### src/rtl/piso_pkg.sv
// Shared types and helpers for the parallel-in/serial-out serialiser family.
package piso_pkg;

    typedef enum logic [0:0] {
        PISO_IDLE  = 1'b0,
        PISO_SHIFT = 1'b1
    } piso_state_t;

    // Bit-counter width; never below 1 so WIDTH=2 still gets a real register.
    function automatic int piso_cnt_w(input int width);
        return (width <= 2) ? 1 : $clog2(width);
    endfunction

endpackage

### src/rtl/piso_hold_buf.sv
// One-word valid/ready holding register; ready is a pure register output.
// Latency: word visible on hold_o the cycle after acceptance; no same-edge refill while full.
module piso_hold_buf #(
    parameter int WIDTH = 8
) (
    input  logic             clk_i,
    input  logic             rst_i,
    input  logic [WIDTH-1:0] in_data_i,
    input  logic             in_valid_i,
    output logic             in_ready_o,
    input  logic             drain_i,
    output logic [WIDTH-1:0] hold_o,
    output logic             hold_full_o
);

    logic [WIDTH-1:0] hold_q, hold_d;
    logic             hold_full_q, hold_full_d;
    logic             accept;

    assign accept = in_valid_i && !hold_full_q;

    always_comb begin
        hold_d      = hold_q;
        hold_full_d = hold_full_q;
        if (drain_i) begin
            hold_full_d = 1'b0;
        end
        // Accept and drain are exclusive: accept needs empty, drain needs full.
        if (accept) begin
            hold_d      = in_data_i;
            hold_full_d = 1'b1;
        end
    end

    always_ff @(posedge clk_i) begin
        if (rst_i) begin
            hold_q      <= '0;
            hold_full_q <= 1'b0;
        end else begin
            hold_q      <= hold_d;
            hold_full_q <= hold_full_d;
        end
    end

    assign in_ready_o  = !hold_full_q;
    assign hold_o      = hold_q;
    assign hold_full_o = hold_full_q;

endmodule

### src/rtl/piso_stream.sv
// Word-to-bit serialiser with one-word hold buffer for gapless back-to-back frames.
// First bit appears one cycle after the word's transfer edge; SHIFT_EN paces bits.
module piso_stream
    import piso_pkg::*;
#(
    parameter int WIDTH      = 8,
    parameter bit LSB_FIRST  = 1'b0,
    parameter bit IDLE_LEVEL = 1'b0
) (
    input  logic             CLK,
    input  logic             RST,
    input  logic [WIDTH-1:0] IN_DATA,
    input  logic             IN_VALID,
    output logic             IN_READY,
    input  logic             SHIFT_EN,
    output logic             SER_OUT,
    output logic             SER_VALID,
    output logic             SER_LAST,
    output logic             BUSY
);

    localparam int             CW       = piso_cnt_w(WIDTH);
    localparam logic [CW-1:0]  LAST_CNT = CW'(WIDTH - 1);

    piso_state_t      state_q, state_d;
    logic [WIDTH-1:0] shreg_q, shreg_d;
    logic [CW-1:0]    bit_cnt_q, bit_cnt_d;
    logic [WIDTH-1:0] hold;
    logic             hold_full;
    logic             drain;

    piso_hold_buf #(
        .WIDTH (WIDTH)
    ) u_hold (
        .clk_i       (CLK),
        .rst_i       (RST),
        .in_data_i   (IN_DATA),
        .in_valid_i  (IN_VALID),
        .in_ready_o  (IN_READY),
        .drain_i     (drain),
        .hold_o      (hold),
        .hold_full_o (hold_full)
    );

    always_comb begin
        state_d   = state_q;
        shreg_d   = shreg_q;
        bit_cnt_d = bit_cnt_q;
        drain     = 1'b0;
        case (state_q)
            PISO_IDLE: begin
                if (hold_full) begin
                    shreg_d   = hold;
                    bit_cnt_d = '0;
                    state_d   = PISO_SHIFT;
                    drain     = 1'b1;
                end
            end
            PISO_SHIFT: begin
                if (SHIFT_EN) begin
                    if (bit_cnt_q == LAST_CNT) begin
                        // Reload straight from hold so no idle bit separates words.
                        if (hold_full) begin
                            shreg_d   = hold;
                            bit_cnt_d = '0;
                            drain     = 1'b1;
                        end else begin
                            shreg_d   = '0;
                            bit_cnt_d = '0;
                            state_d   = PISO_IDLE;
                        end
                    end else begin
                        shreg_d   = LSB_FIRST ? (shreg_q >> 1) : (shreg_q << 1);
                        bit_cnt_d = bit_cnt_q + CW'(1);
                    end
                end
            end
            default: begin
                state_d = PISO_IDLE;
            end
        endcase
    end

    always_ff @(posedge CLK) begin
        if (RST) begin
            state_q   <= PISO_IDLE;
            shreg_q   <= '0;
            bit_cnt_q <= '0;
        end else begin
            state_q   <= state_d;
            shreg_q   <= shreg_d;
            bit_cnt_q <= bit_cnt_d;
        end
    end

    assign SER_VALID = (state_q == PISO_SHIFT);
    assign SER_OUT   = SER_VALID ? (LSB_FIRST ? shreg_q[0] : shreg_q[WIDTH-1]) : IDLE_LEVEL;
    assign SER_LAST  = SER_VALID && (bit_cnt_q == LAST_CNT);
    assign BUSY      = SER_VALID || hold_full;

endmodule

### config.mk
export PLATFORM = asap7
export DESIGN_NAME = piso_stream
export DESIGN_NICKNAME = d
export VERILOG_FILES = /design/src/rtl/piso_pkg.sv /design/src/rtl/piso_hold_buf.sv /design/src/rtl/piso_stream.sv
export SDC_FILE = /design/constraint.sdc
export NUM_CORES = 1
export LEC_CHECK = 0
export BUFFER_PORTS_ARGS = -buffer_cell BUFx4_ASAP7_75t_R
export CAP_MARGIN = 20
export CORE_ASPECT_RATIO = 0.9
export CORE_MARGIN = 2
export CORE_UTILIZATION = 40
export CORNER = TC
export DETAILED_ROUTE_END_ITERATION = 7
export MAX_ROUTING_LAYER = M5
export SETUP_SLACK_MARGIN = 2.0
export SLEW_MARGIN = 30
export SYNTH_ARGS = -nofsm -noshare
export SYNTH_HDL_FRONTEND = slang
export SYNTH_SLANG_ARGS = --single-unit
### constraint.sdc
# times in ps, capacitances in fF
create_clock -name CLK -period 200 [get_ports CLK]
set_input_delay 10 -clock CLK [delete_from_list [all_inputs] [get_ports CLK]]
set_output_delay 10 -clock CLK [all_outputs]
set_load 3 [all_outputs]
### asap7_excerpts/config.mk
# From asap7/config.mk (excerpt)
# The design's config.mk overrides what is set with ?=.
export DONT_USE_CELLS          = *x1p*_ASAP7* *xp*_ASAP7*
export DONT_USE_CELLS          += SDF* ICG*
export PLACE_DENSITY ?= 0.60
export MIN_ROUTING_LAYER       ?= M2
export MIN_CLK_ROUTING_LAYER   ?= M4
export MAX_ROUTING_LAYER       ?= M7
### asap7_excerpts/tech.lef
# From asap7/lef/asap7_tech_1x_201209.lef (excerpt)
LAYER M2
  TYPE ROUTING ;
  DIRECTION HORIZONTAL ;
  WIDTH 0.018 ;
  PITCH 0.045 0.036 ;
END M2
LAYER M3
  TYPE ROUTING ;
  DIRECTION VERTICAL ;
  PITCH 0.036 ;
  WIDTH 0.018 ;
END M3
LAYER M4
  TYPE ROUTING ;
  DIRECTION HORIZONTAL ;
  PITCH 0.048 ;
  WIDTH 0.024 ;
END M4
LAYER M5
  TYPE ROUTING ;
  DIRECTION VERTICAL ;
  PITCH 0.048 ;
  WIDTH 0.024 ;
END M5
LAYER M6
  TYPE ROUTING ;
  DIRECTION HORIZONTAL ;
  PITCH 0.064 ;
  WIDTH 0.032 ;
END M6
LAYER M7
  TYPE ROUTING ;
  DIRECTION VERTICAL ;
  PITCH 0.064 ;
  WIDTH 0.032 ;
  TYPE ROUTING ;
  DIRECTION VERTICAL ;
END M7
# From asap7/lef/asap7sc7p5t_28_R_1x_220121a.lef (excerpt)
SITE asap7sc7p5t
  CLASS CORE ;
  SIZE 0.054 BY 0.270 ;
END asap7sc7p5t
### asap7_excerpts/setRC.tcl
# From asap7/setRC.tcl (excerpt)
# Resistance in kohm and capacitance in fF, per um of wire. Final timing uses extracted values instead.
set_layer_rc -layer M2 -resistance 4.62311E-02 -capacitance 1.84542E-01
set_layer_rc -layer M3 -resistance 3.63251E-02 -capacitance 1.53955E-01
set_layer_rc -layer M4 -resistance 2.03083E-02 -capacitance 1.89434E-01
set_layer_rc -layer M5 -resistance 1.93005E-02 -capacitance 1.71593E-01
set_layer_rc -layer M6 -resistance 1.18619E-02 -capacitance 1.76146E-01
set_layer_rc -layer M7 -resistance 1.25311E-02 -capacitance 1.47030E-01
set_wire_rc -signal -resistance 3.23151E-02 -capacitance 1.73323E-01
set_wire_rc -clock -resistance 5.13971E-02 -capacitance 1.44549E-01
### asap7_excerpts/cells.lib
/* Parts of the Liberty data used for synthesis and timing (excerpt, values as in the source).
   Cells: for some kinds of gate, the type with the most instances after synthesis. Some cells of
   the worst setup path after layout are included. Some of that path's arcs have their delay table,
   with only the index points near the path's slews and loads. Where several tables fit an arc's
   edges, the slowest sets its delay; tables that set no delay on this path are left out. All files
   have the units and conditions of the first. Other cells, attributes and tables are omitted. */
/* asap7/lib/NLDM/asap7sc7p5t_AO_RVT_TT_nldm_211120.lib.gz */
library (asap7sc7p5t_AO_RVT_TT_nldm_211120) {
  delay_model : table_lookup;
  capacitive_load_unit (1,ff);
  leakage_power_unit : "1pW";
  time_unit : "1ps";
  voltage_unit : "1V";
  nom_temperature : 25;
  nom_voltage : 0.7;
  operating_conditions (PVT_0P7V_25C) {
    process : 1;
    temperature : 25;
    voltage : 0.7;
  }
  lu_table_template (delay_template_7x7_x1) {
    variable_1 : input_net_transition;
    variable_2 : total_output_net_capacitance;
  }
  cell (AOI211x1_ASAP7_75t_R) {
    area : 0.17496;
    leakage_power () {
      value : 89.8689;
    }
    pin (Y) {
      direction : output;
      function : "(!A1 * !B * !C) + (!A2 * !B * !C)";
      max_capacitance : 46.08;
      timing () {
        related_pin : "B";
        timing_sense : negative_unate;
        timing_type : combinational;
        when : "(!A1 * A2 * !C)";
        cell_rise (delay_template_7x7_x1) {
          index_1 ("10, 20, 40");
          index_2 ("0.72, 1.44");
          values ( \
            "14.2052, 18.4741", \
            "16.6929, 21.0094", \
            "20.1938, 25.3675" \
          );
        }
      }
    }
    pin (A1) {
      direction : input;
      capacitance : 0.821352;
    }
    pin (A2) {
      direction : input;
      capacitance : 0.905058;
    }
    pin (B) {
      direction : input;
      capacitance : 0.880672;
    }
    pin (C) {
      direction : input;
      capacitance : 0.96419;
    }
  }
}
/* asap7/lib/NLDM/asap7sc7p5t_INVBUF_RVT_TT_nldm_220122.lib.gz */
library (asap7sc7p5t_INVBUF_RVT_TT_nldm_211120) {
  lu_table_template (delay_template_7x7_x1) {
    variable_1 : input_net_transition;
    variable_2 : total_output_net_capacitance;
  }
  cell (BUFx6f_ASAP7_75t_R) {
    area : 0.1458;
    pin (Y) {
      direction : output;
      function : "A";
      max_capacitance : 184.32;
      timing () {
        related_pin : "A";
        timing_sense : positive_unate;
        timing_type : combinational;
        cell_fall (delay_template_7x7_x1) {
          index_1 ("20, 40");
          index_2 ("2.88, 5.76");
          values ( \
            "21.2604, 23.4789", \
            "27.2737, 29.6023" \
          );
        }
      }
    }
    pin (A) {
      direction : input;
      capacitance : 1.20287;
    }
  }
}
/* asap7/lib/NLDM/asap7sc7p5t_OA_RVT_TT_nldm_211120.lib.gz */
library (asap7sc7p5t_OA_RVT_TT_nldm_211120) {
  lu_table_template (delay_template_7x7_x1) {
    variable_1 : input_net_transition;
    variable_2 : total_output_net_capacitance;
  }
  cell (OA211x2_ASAP7_75t_R) {
    area : 0.11664;
    leakage_power () {
      value : 158.446;
    }
    pin (Y) {
      direction : output;
      function : "(A1 * B * C) + (A2 * B * C)";
      max_capacitance : 92.16;
      timing () {
        related_pin : "B";
        timing_sense : positive_unate;
        timing_type : combinational;
        when : "(A1 * A2 * C)";
        cell_fall (delay_template_7x7_x1) {
          index_1 ("10, 20");
          index_2 ("1.44, 2.88");
          values ( \
            "36.8354, 40.8781", \
            "40.1358, 44.159" \
          );
        }
      }
    }
    pin (A1) {
      direction : input;
      capacitance : 0.488092;
    }
    pin (A2) {
      direction : input;
      capacitance : 0.516908;
    }
    pin (B) {
      direction : input;
      capacitance : 0.393812;
    }
    pin (C) {
      direction : input;
      capacitance : 0.404454;
    }
  }
}
/* asap7/lib/NLDM/asap7sc7p5t_SEQ_RVT_TT_nldm_220123.lib */
library (asap7sc7p5t_SEQ_RVT_TT_nldm_220123) {
  lu_table_template (delay_template_7x7) {
    variable_1 : input_net_transition;
    variable_2 : total_output_net_capacitance;
  }
  cell (DFFHQNx1_ASAP7_75t_R) {
    area : 0.2916;
    leakage_power () {
      value : 229.737;
    }
    pin (QN) {
      direction : output;
      function : "IQN";
      max_capacitance : 46.08;
      timing () {
        related_pin : "CLK";
        timing_sense : non_unate;
        timing_type : rising_edge;
        cell_rise (delay_template_7x7) {
          index_1 ("20, 40, 80");
          index_2 ("1.44, 2.88, 5.76");
          values ( \
            "56.7494, 64.6866, 77.9935", \
            "62.1524, 70.0953, 83.3979", \
            "69.5804, 77.5282, 90.8352" \
          );
        }
      }
    }
    pin (CLK) {
      direction : input;
      capacitance : 0.474736;
    }
    pin (D) {
      direction : input;
      capacitance : 0.558822;
    }
    ff (IQN,IQNN) {
      clocked_on : "CLK";
      next_state : "!D";
    }
  }
}
/* asap7/lib/NLDM/asap7sc7p5t_SIMPLE_RVT_TT_nldm_211120.lib.gz */
library (asap7sc7p5t_SIMPLE_RVT_TT_nldm_211120) {
  lu_table_template (delay_template_7x7_x1) {
    variable_1 : input_net_transition;
    variable_2 : total_output_net_capacitance;
  }
  cell (NAND2x1_ASAP7_75t_R) {
    area : 0.08748;
    leakage_power () {
      value : 91.2355;
    }
    pin (Y) {
      direction : output;
      function : "(!A) + (!B)";
      max_capacitance : 46.08;
    }
    pin (A) {
      direction : input;
      capacitance : 0.990183;
    }
    pin (B) {
      direction : input;
      capacitance : 0.990331;
    }
  }
  cell (NOR3x2_ASAP7_75t_R) {
    area : 0.2916;
    pin (Y) {
      direction : output;
      function : "(!A * !B * !C)";
      max_capacitance : 92.16;
      timing () {
        related_pin : "C";
        timing_sense : negative_unate;
        timing_type : combinational;
        cell_fall (delay_template_7x7_x1) {
          index_1 ("40, 80");
          index_2 ("1.44, 2.88, 5.76");
          values ( \
            "22.9472, 26.1585, 31.8341", \
            "31.1805, 35.5253, 42.9806" \
          );
        }
      }
    }
    pin (A) {
      direction : input;
      capacitance : 2.66285;
    }
    pin (B) {
      direction : input;
      capacitance : 2.60414;
    }
    pin (C) {
      direction : input;
      capacitance : 2.40228;
    }
  }
  cell (OR3x1_ASAP7_75t_R) {
    area : 0.08748;
    leakage_power () {
      value : 98.7865;
    }
    pin (Y) {
      direction : output;
      function : "(A) + (B) + (C)";
      max_capacitance : 46.08;
      timing () {
        related_pin : "C";
        timing_sense : positive_unate;
        timing_type : combinational;
        cell_fall (delay_template_7x7_x1) {
          index_1 ("5, 10, 20");
          index_2 ("0.72, 1.44, 2.88");
          values ( \
            "27.9606, 31.5357, 37.4773", \
            "29.074, 32.6708, 38.621", \
            "31.1625, 34.7543, 40.6799" \
          );
        }
      }
    }
    pin (A) {
      direction : input;
      capacitance : 0.591509;
    }
    pin (B) {
      direction : input;
      capacitance : 0.553062;
    }
    pin (C) {
      direction : input;
      capacitance : 0.553348;
    }
  }
}
# Word-level counts from Yosys, hierarchy flattened
# Cells that the tools add are included.
[op_classes]
n_addsub = 1
eq_ne = 3
n_mux = 19
bitwise_logic = 1
reduce_logical = 6
[op_table]
columns = ["operator", "n"]
rows = [
  ["$mux 8", 4],
  ["$pmux 8 s2", 1],
  ["$mux 3", 3],
  ["$mux 1", 8],
  ["$pmux 3 s2", 1],
  ["$pmux 1 s2", 2],
  ["$add 3x1->3 const B", 1],
  ["$eq 3x3->1 const B", 1],
  ["$logic_and 1x1->1", 2],
  ["$ne 2x1->1 const B", 1],
  ["$ne 2x2->1 const B", 1],
  ["$reduce_and 2->1", 1],
  ["$reduce_bool 2->1", 1],
  ["$logic_not 1->1", 1],
  ["$logic_or 1x1->1", 1],
  ["$not 1->1", 1],
]
[totals]
reg_bits = 21
wordCells = 35

# Depth between registers and ports, before layout
[logic_depth]
depth_word = 6
ltp_mapped = 5
depth_no_buf = 4

# By module
# Synthesis repeated with hierarchy kept, for this count alone.
[hier_totals]
cells_unflattened = 120
hier_area_um2 = 15.994
[by_module_without_submodules]
columns = ["mod", "instances", "cells_per_inst", "area_per_inst_um2", "seq_area_each_um2"]
rows = [
  ["piso_stream", 1, 70, 9.506, 3.499],
  ["piso_hold_buf", 1, 50, 6.488, 2.624],
]

# Worst setup path after synthesis
# No wires, ideal clock.
[synth_timing]
kind = "register to register"
startpoint = "register u_hold.hold_full_q (netlist: u_hold.hold_full_o)"
endpoint = "register shreg_q[0]"
setup_time_ps = 21.6
arrival_time_ps = 216.1
required_time_ps = 178.4
setup_slack_ps = -37.7
path_stages_with_launch = 5
n_path_buf = 0
synth_period_minus_slack_ps = 237.7
path_cell_list = "DFFHQNx1 NAND2x2 OAI21x1 OR3x1 AOI21x1"
[synth_between]
elab_chain_len = 4
[synth_lines]
columns = ["item", "line_no", "rtl"]
rows = [
  ["start: declaration", "piso_hold_buf.sv:17", "logic hold_full_q, hold_full_d;"],
  ["start signal: assignment", "piso_hold_buf.sv:41", "hold_full_q <= hold_full_d;"],
  ["$mux 8", "piso_stream.sv:63", "if (hold_full) begin"],
  ["$mux 8", "piso_stream.sv:61", "if (bit_cnt_q == LAST_CNT) begin"],
  ["$mux 8", "piso_stream.sv:60", "if (SHIFT_EN) begin"],
  ["$pmux 8 s2", "piso_stream.sv:50", "case (state_q)"],
  ["end signal: assignment", "piso_stream.sv:91", "shreg_q <= shreg_d;"],
  ["end: declaration", "piso_stream.sv:26", "logic [WIDTH-1:0] shreg_q, shreg_d;"],
]
# Several ways; a longest one is shown, not always the timed one. The select of a mux whose other input is x is not followed.
# A chain may end at the register's enable or synchronous reset.

# Final worst setup path
[layout_timing]
startpoint = "register bit_cnt_q[2]"
endpoint = "register shreg_q[4]"
[layout_between]
elab_chain_len = 4
[layout_lines]
columns = ["item", "line_no", "rtl"]
rows = [
  ["start: declaration", "piso_stream.sv:27", "logic [CW-1:0] bit_cnt_q, bit_cnt_d;"],
  ["start signal: assignment", "piso_stream.sv:92", "bit_cnt_q <= bit_cnt_d;"],
  ["$eq 3x3->1", "piso_stream.sv:61", ""],
  ["$mux 8", "piso_stream.sv:61", ""],
  ["$mux 8", "piso_stream.sv:60", ""],
  ["$pmux 8 s2", "piso_stream.sv:50", ""],
]
# Every way passes these cells. The select of a mux whose other input is x is not followed.

# Use of the excerpt's cells after synthesis
[synth_cell_usage]
columns = ["cell_type", "n", "total_area_um2"]
rows = [
  ["DFFHQNx1", 21, 6.124],
  ["OA211x2", 16, 1.866],
  ["NAND2x1", 11, 0.962],
  ["OR3x1", 9, 0.787],
  ["AOI211x1", 7, 1.225],
  ["NOR3x2", 1, 0.292],
  ["BUFx6f", 1, 0.146],
  ["other types (12)", 27, 2.508],
  ["total", 93, 13.909],
]

# Cell delays on the worst setup path of the routed design
# With extracted wires. A load is pins plus wire; the timer also models wire resistance, so a delay can differ from the table's value at that load.
[layout_launch]
kind = "register to register"
launch_clock_arrival_ps = 46.4
[layout_arcs]
columns = ["cell_type", "arc", "edges", "wire_delay_in_ps", "in_slew_ps", "load_fF", "arc_delay_ps", "out_arrival_ps"]
rows = [
  ["DFFHQNx1", "CLK -> QN", "rise -> rise", 0.0, 35.1, 3.37, 70.9, 117.3],
  ["NOR3x2", "C -> Y", "rise -> fall", 0.4, 42.1, 3.40, 27.6, 145.3],
  ["BUFx6f", "A -> Y", "fall -> fall", 0.3, 27.8, 3.59, 23.9, 169.6],
  ["OR3x1", "C -> Y", "fall -> fall", 0.7, 9.8, 0.64, 28.6, 198.9],
  ["OA211x2", "B -> Y", "fall -> fall", 0.1, 11.4, 0.95, 35.9, 234.9],
  ["AOI211x1", "B -> Y", "fall -> rise", 0.1, 13.6, 0.69, 14.9, 249.9],
]
[layout_path_end]
arrival_time_ps = 249.9
required_time_ps = 233.6
setup_slack_ps = -16.3

==> results.ini <==
[timing]
period_share_pct = 108
postLayoutSetupSlackWorst_ps = -16.3
timing.fmax_ghz = 4.62
rsz_0062_raised_after_global_routing = yes
finalCriticalPeriod_ps = 216
finalMaxSlewViolations = 0
worst_clock_skew_ps = 3.86
report.final.hold_viol_count = 10
slew_headroom_pct = 73.9
timing_worst_slew_pin_value_ps = 83.5
setup-tns-final_ps = -105
setup_viol = 9
fin_worst_hold_slack_ps = -16.6

[routing]
drt-vias-per-instance = 5.75
drt_first_iter_violations = 13
antenna_left = 0
drc = 0
drt-pass1-iter-count = 3
detail_routed_net_length_per_standard_cell_um = 1.54
postRouteWirelength_um = 258
detailroute.via_count = 966

[die]
core_area_sq_um = 33.2
num_rows = 20
num_io_pins = 17
dieHeight_um = 9.59
die_area_sq_um = 98.0
die-width_um = 10.2
starting_density_of_the_core_pct = 41.8

[worst_setup_path]
slowest_stage = DFFHQNx1_ASAP7_75t_R
cp-end-kind = flop
timing.rr.end = shreg_q[4]
critical_path.max_fanout = 5
worstPathCellList = NOR3x2 -> BUFx6f -> OR3x1 -> OA211x2 -> AOI211x1
worst-setup-path-type = reg2reg
cp_data_arrival_time_ps = 250
r2r_slack_ps = -16
start_kind = flop
worst_path_largest_cell_delay_ps = 71
worst_r2r_startpoint = bit_cnt_q[2]
r2r.worst_path.cells = 5
critPathLaunch = bit_cnt_q[2]
cp.required_ps = 234

[global_routing]
all_layer_gr_usage_pct = 4.58
first_pass_grt_wire_length_um = 429
grt_max_degree = 18
via_count_of_the_first_global_routing_pass = 949
overflow = 0

[clock_network]
cts_buffer_depth = 2
holdBufCountCts = 9
clk-insertion-delay-late_ps = 47
clk_pin_slew_worst_paths_ps = 38
tritoncts.num_buffers = 3
tritoncts = done
cts_htree_levels = 1
cts_root_buffer = BUFx2_ASAP7_75t_R
cts_sinks = 21

[logic_synthesis]
yosysSeqAreaShare_pct = 44.0
netlist.top_cell.by_area = DFFHQNx1_ASAP7_75t_R
synthFlopType = DFFHQNx1_ASAP7_75t_R
top_count_cell_post_synth = DFFHQNx1_ASAP7_75t_R
ys_ff_latch = 21
syn_avg_cell_area_sq_um = 0.150
yosys.cell_types.count = 19
synth.top_cell.area_share_pct = 44.0
largest_cells_by_area_after_synthesis = DFFHQNx1_ASAP7_75t_R, OA211x2_ASAP7_75t_R, AOI211x1_ASAP7_75t_R
netlist_top_cells_count = DFFHQNx1_ASAP7_75t_R, OA211x2_ASAP7_75t_R, NAND2x1_ASAP7_75t_R, OR3x1_ASAP7_75t_R, AOI211x1_ASAP7_75t_R
yosysWarnings = 1
post_synthesis_cell_area_sq_um = 13.9
post_synth_inst_count = 93
syn-num-nets = 105
asyncSetResetFlopFracSynth_pct = 0

[final_layout]
n_fill_cell = 168
final_nets = 141
post-route-util_pct = 56.1
drive_above_1_share_pct = 50.8
area.growth.synth_to_final_pct = 34.0
n_antenna_cell = 0

[power_and_ir_drop]
total_leakage_power_uw = 0.0163
power_density_nw_per_um2 = 15000
post-layout-total-power_uw = 280
peakVddDrop_v = 0.00396

[min_path]
worst_hold_path_depth = 2
origin_of_the_worst_min_delay_path = RST
hold_path_end = shreg_q[0]
hold_class = in2reg

[place]
port_buffers = 16
placement.setup.worst_slack_ps = -8.64
hpwl_um = 186
place.gp.congestion = 0.533

[run_status]
status = complete, but fails checks
violated_checks = negative hold slack, negative setup slack

[run]
maxCapViolCount = 0

-- worst max-delay path by stage --
stage                     slack (ps)  cells after the start         end
final                            -16                      5  shreg_q[4]
after global routing             -21                      5  shreg_q[4]
after CTS                        -14                      5  shreg_q[3]
after detailed placement          -9                      4  shreg_q[3]
after global placement            -5                      4  shreg_q[3]
after floorplan                  -24                      4  shreg_q[0]
-- repair_timing --
action,in CTS,in global routing
hold endpoints to repair,19,10
gates cloned,1,0
pin swaps,9,11
setup endpoints to repair,11,10
gates resized for setup,6,2
setup buffers,3,0
-- cell type report --
cell class | count | area, sq um | area share (%)
inverters | 4 | 0.219 | 1.17
clock buffers | 4 | 0.423 | 2.27
multi-input cells | 64 | 7.23 | 38.8
repair buffers | 35 | 3.46 | 18.5
flip-flops and latches | 21 | 6.14 | 32.9
well taps | 40 | 1.17 | 6.26
-- where the power goes --
part	switching, uW	internal [uW]	total, uW
Sequential	7.40	137	144
Clock	38.6	36.4	75.0
Combinational	28.1	32.2	60.3
-- registers in the layout, summed over array words and instances (netlist names) --
signal,flops
u_hold.hold_o,8
u_hold.hold_full_o,1
bit_cnt_q,3
SER_VALID,1
shreg_q,8
-- worst max-delay path: cells and delay by family, from the launching register on --
kind / cells / cell delay [ps]
flops: 1 / 71
simple gates: 2 / 56
buf+inv: 1 / 24
compound gates: 2 / 51
-- stage by stage --
| step | std cells | area [sq um] |
|---|---|---|
| global placement | 151 | 17.0 |
| CTS | 168 | 18.6 |
| global route | 168 | 18.6 |
| finish | 168 | 18.6 |
| detailed placement | 151 | 17.0 |
| floorplan | 93 | 14.0 |
-- layout by cell type, fill, tap and decap left out, types with 2 or more instances in the layout --
| cell type | count |
|---|---|
| BUFx6f_ASAP7_75t_R | 5 |
| BUFx2_ASAP7_75t_R | 12 |
| AO21x1_ASAP7_75t_R | 3 |
| BUFx4_ASAP7_75t_R | 14 |
| AOI211x1_ASAP7_75t_R | 7 |
| INVx1_ASAP7_75t_R | 3 |
| OA211x2_ASAP7_75t_R | 16 |
| NAND2x2_ASAP7_75t_R | 2 |
| OR3x1_ASAP7_75t_R | 9 |
| DFFHQNx1_ASAP7_75t_R | 20 |
| NAND2x1_ASAP7_75t_R | 11 |
| AOI21x1_ASAP7_75t_R | 5 |
| BUFx3_ASAP7_75t_R | 6 |
| NOR2x1_ASAP7_75t_R | 3 |
| OA21x2_ASAP7_75t_R | 3 |
-- per-layer routing --
layer,track usage (%),wire length [um]
M7,-,0
M6,-,0
M5,1.26,10
M4,1.95,19
M3,6.18,114
M2,7.87,114
-- cell families (layout without fill, tap and decap cells) --
kind of cell	Yosys count	after routing	synth area share [%]
buffers and inverters	8	43	3.98
DFF	21	21	44.0
and+or+nand+nor	29	29	20.6
AOI/OAI and AO/OA	35	35	31.3
Power figures use the tool's default switching activity.
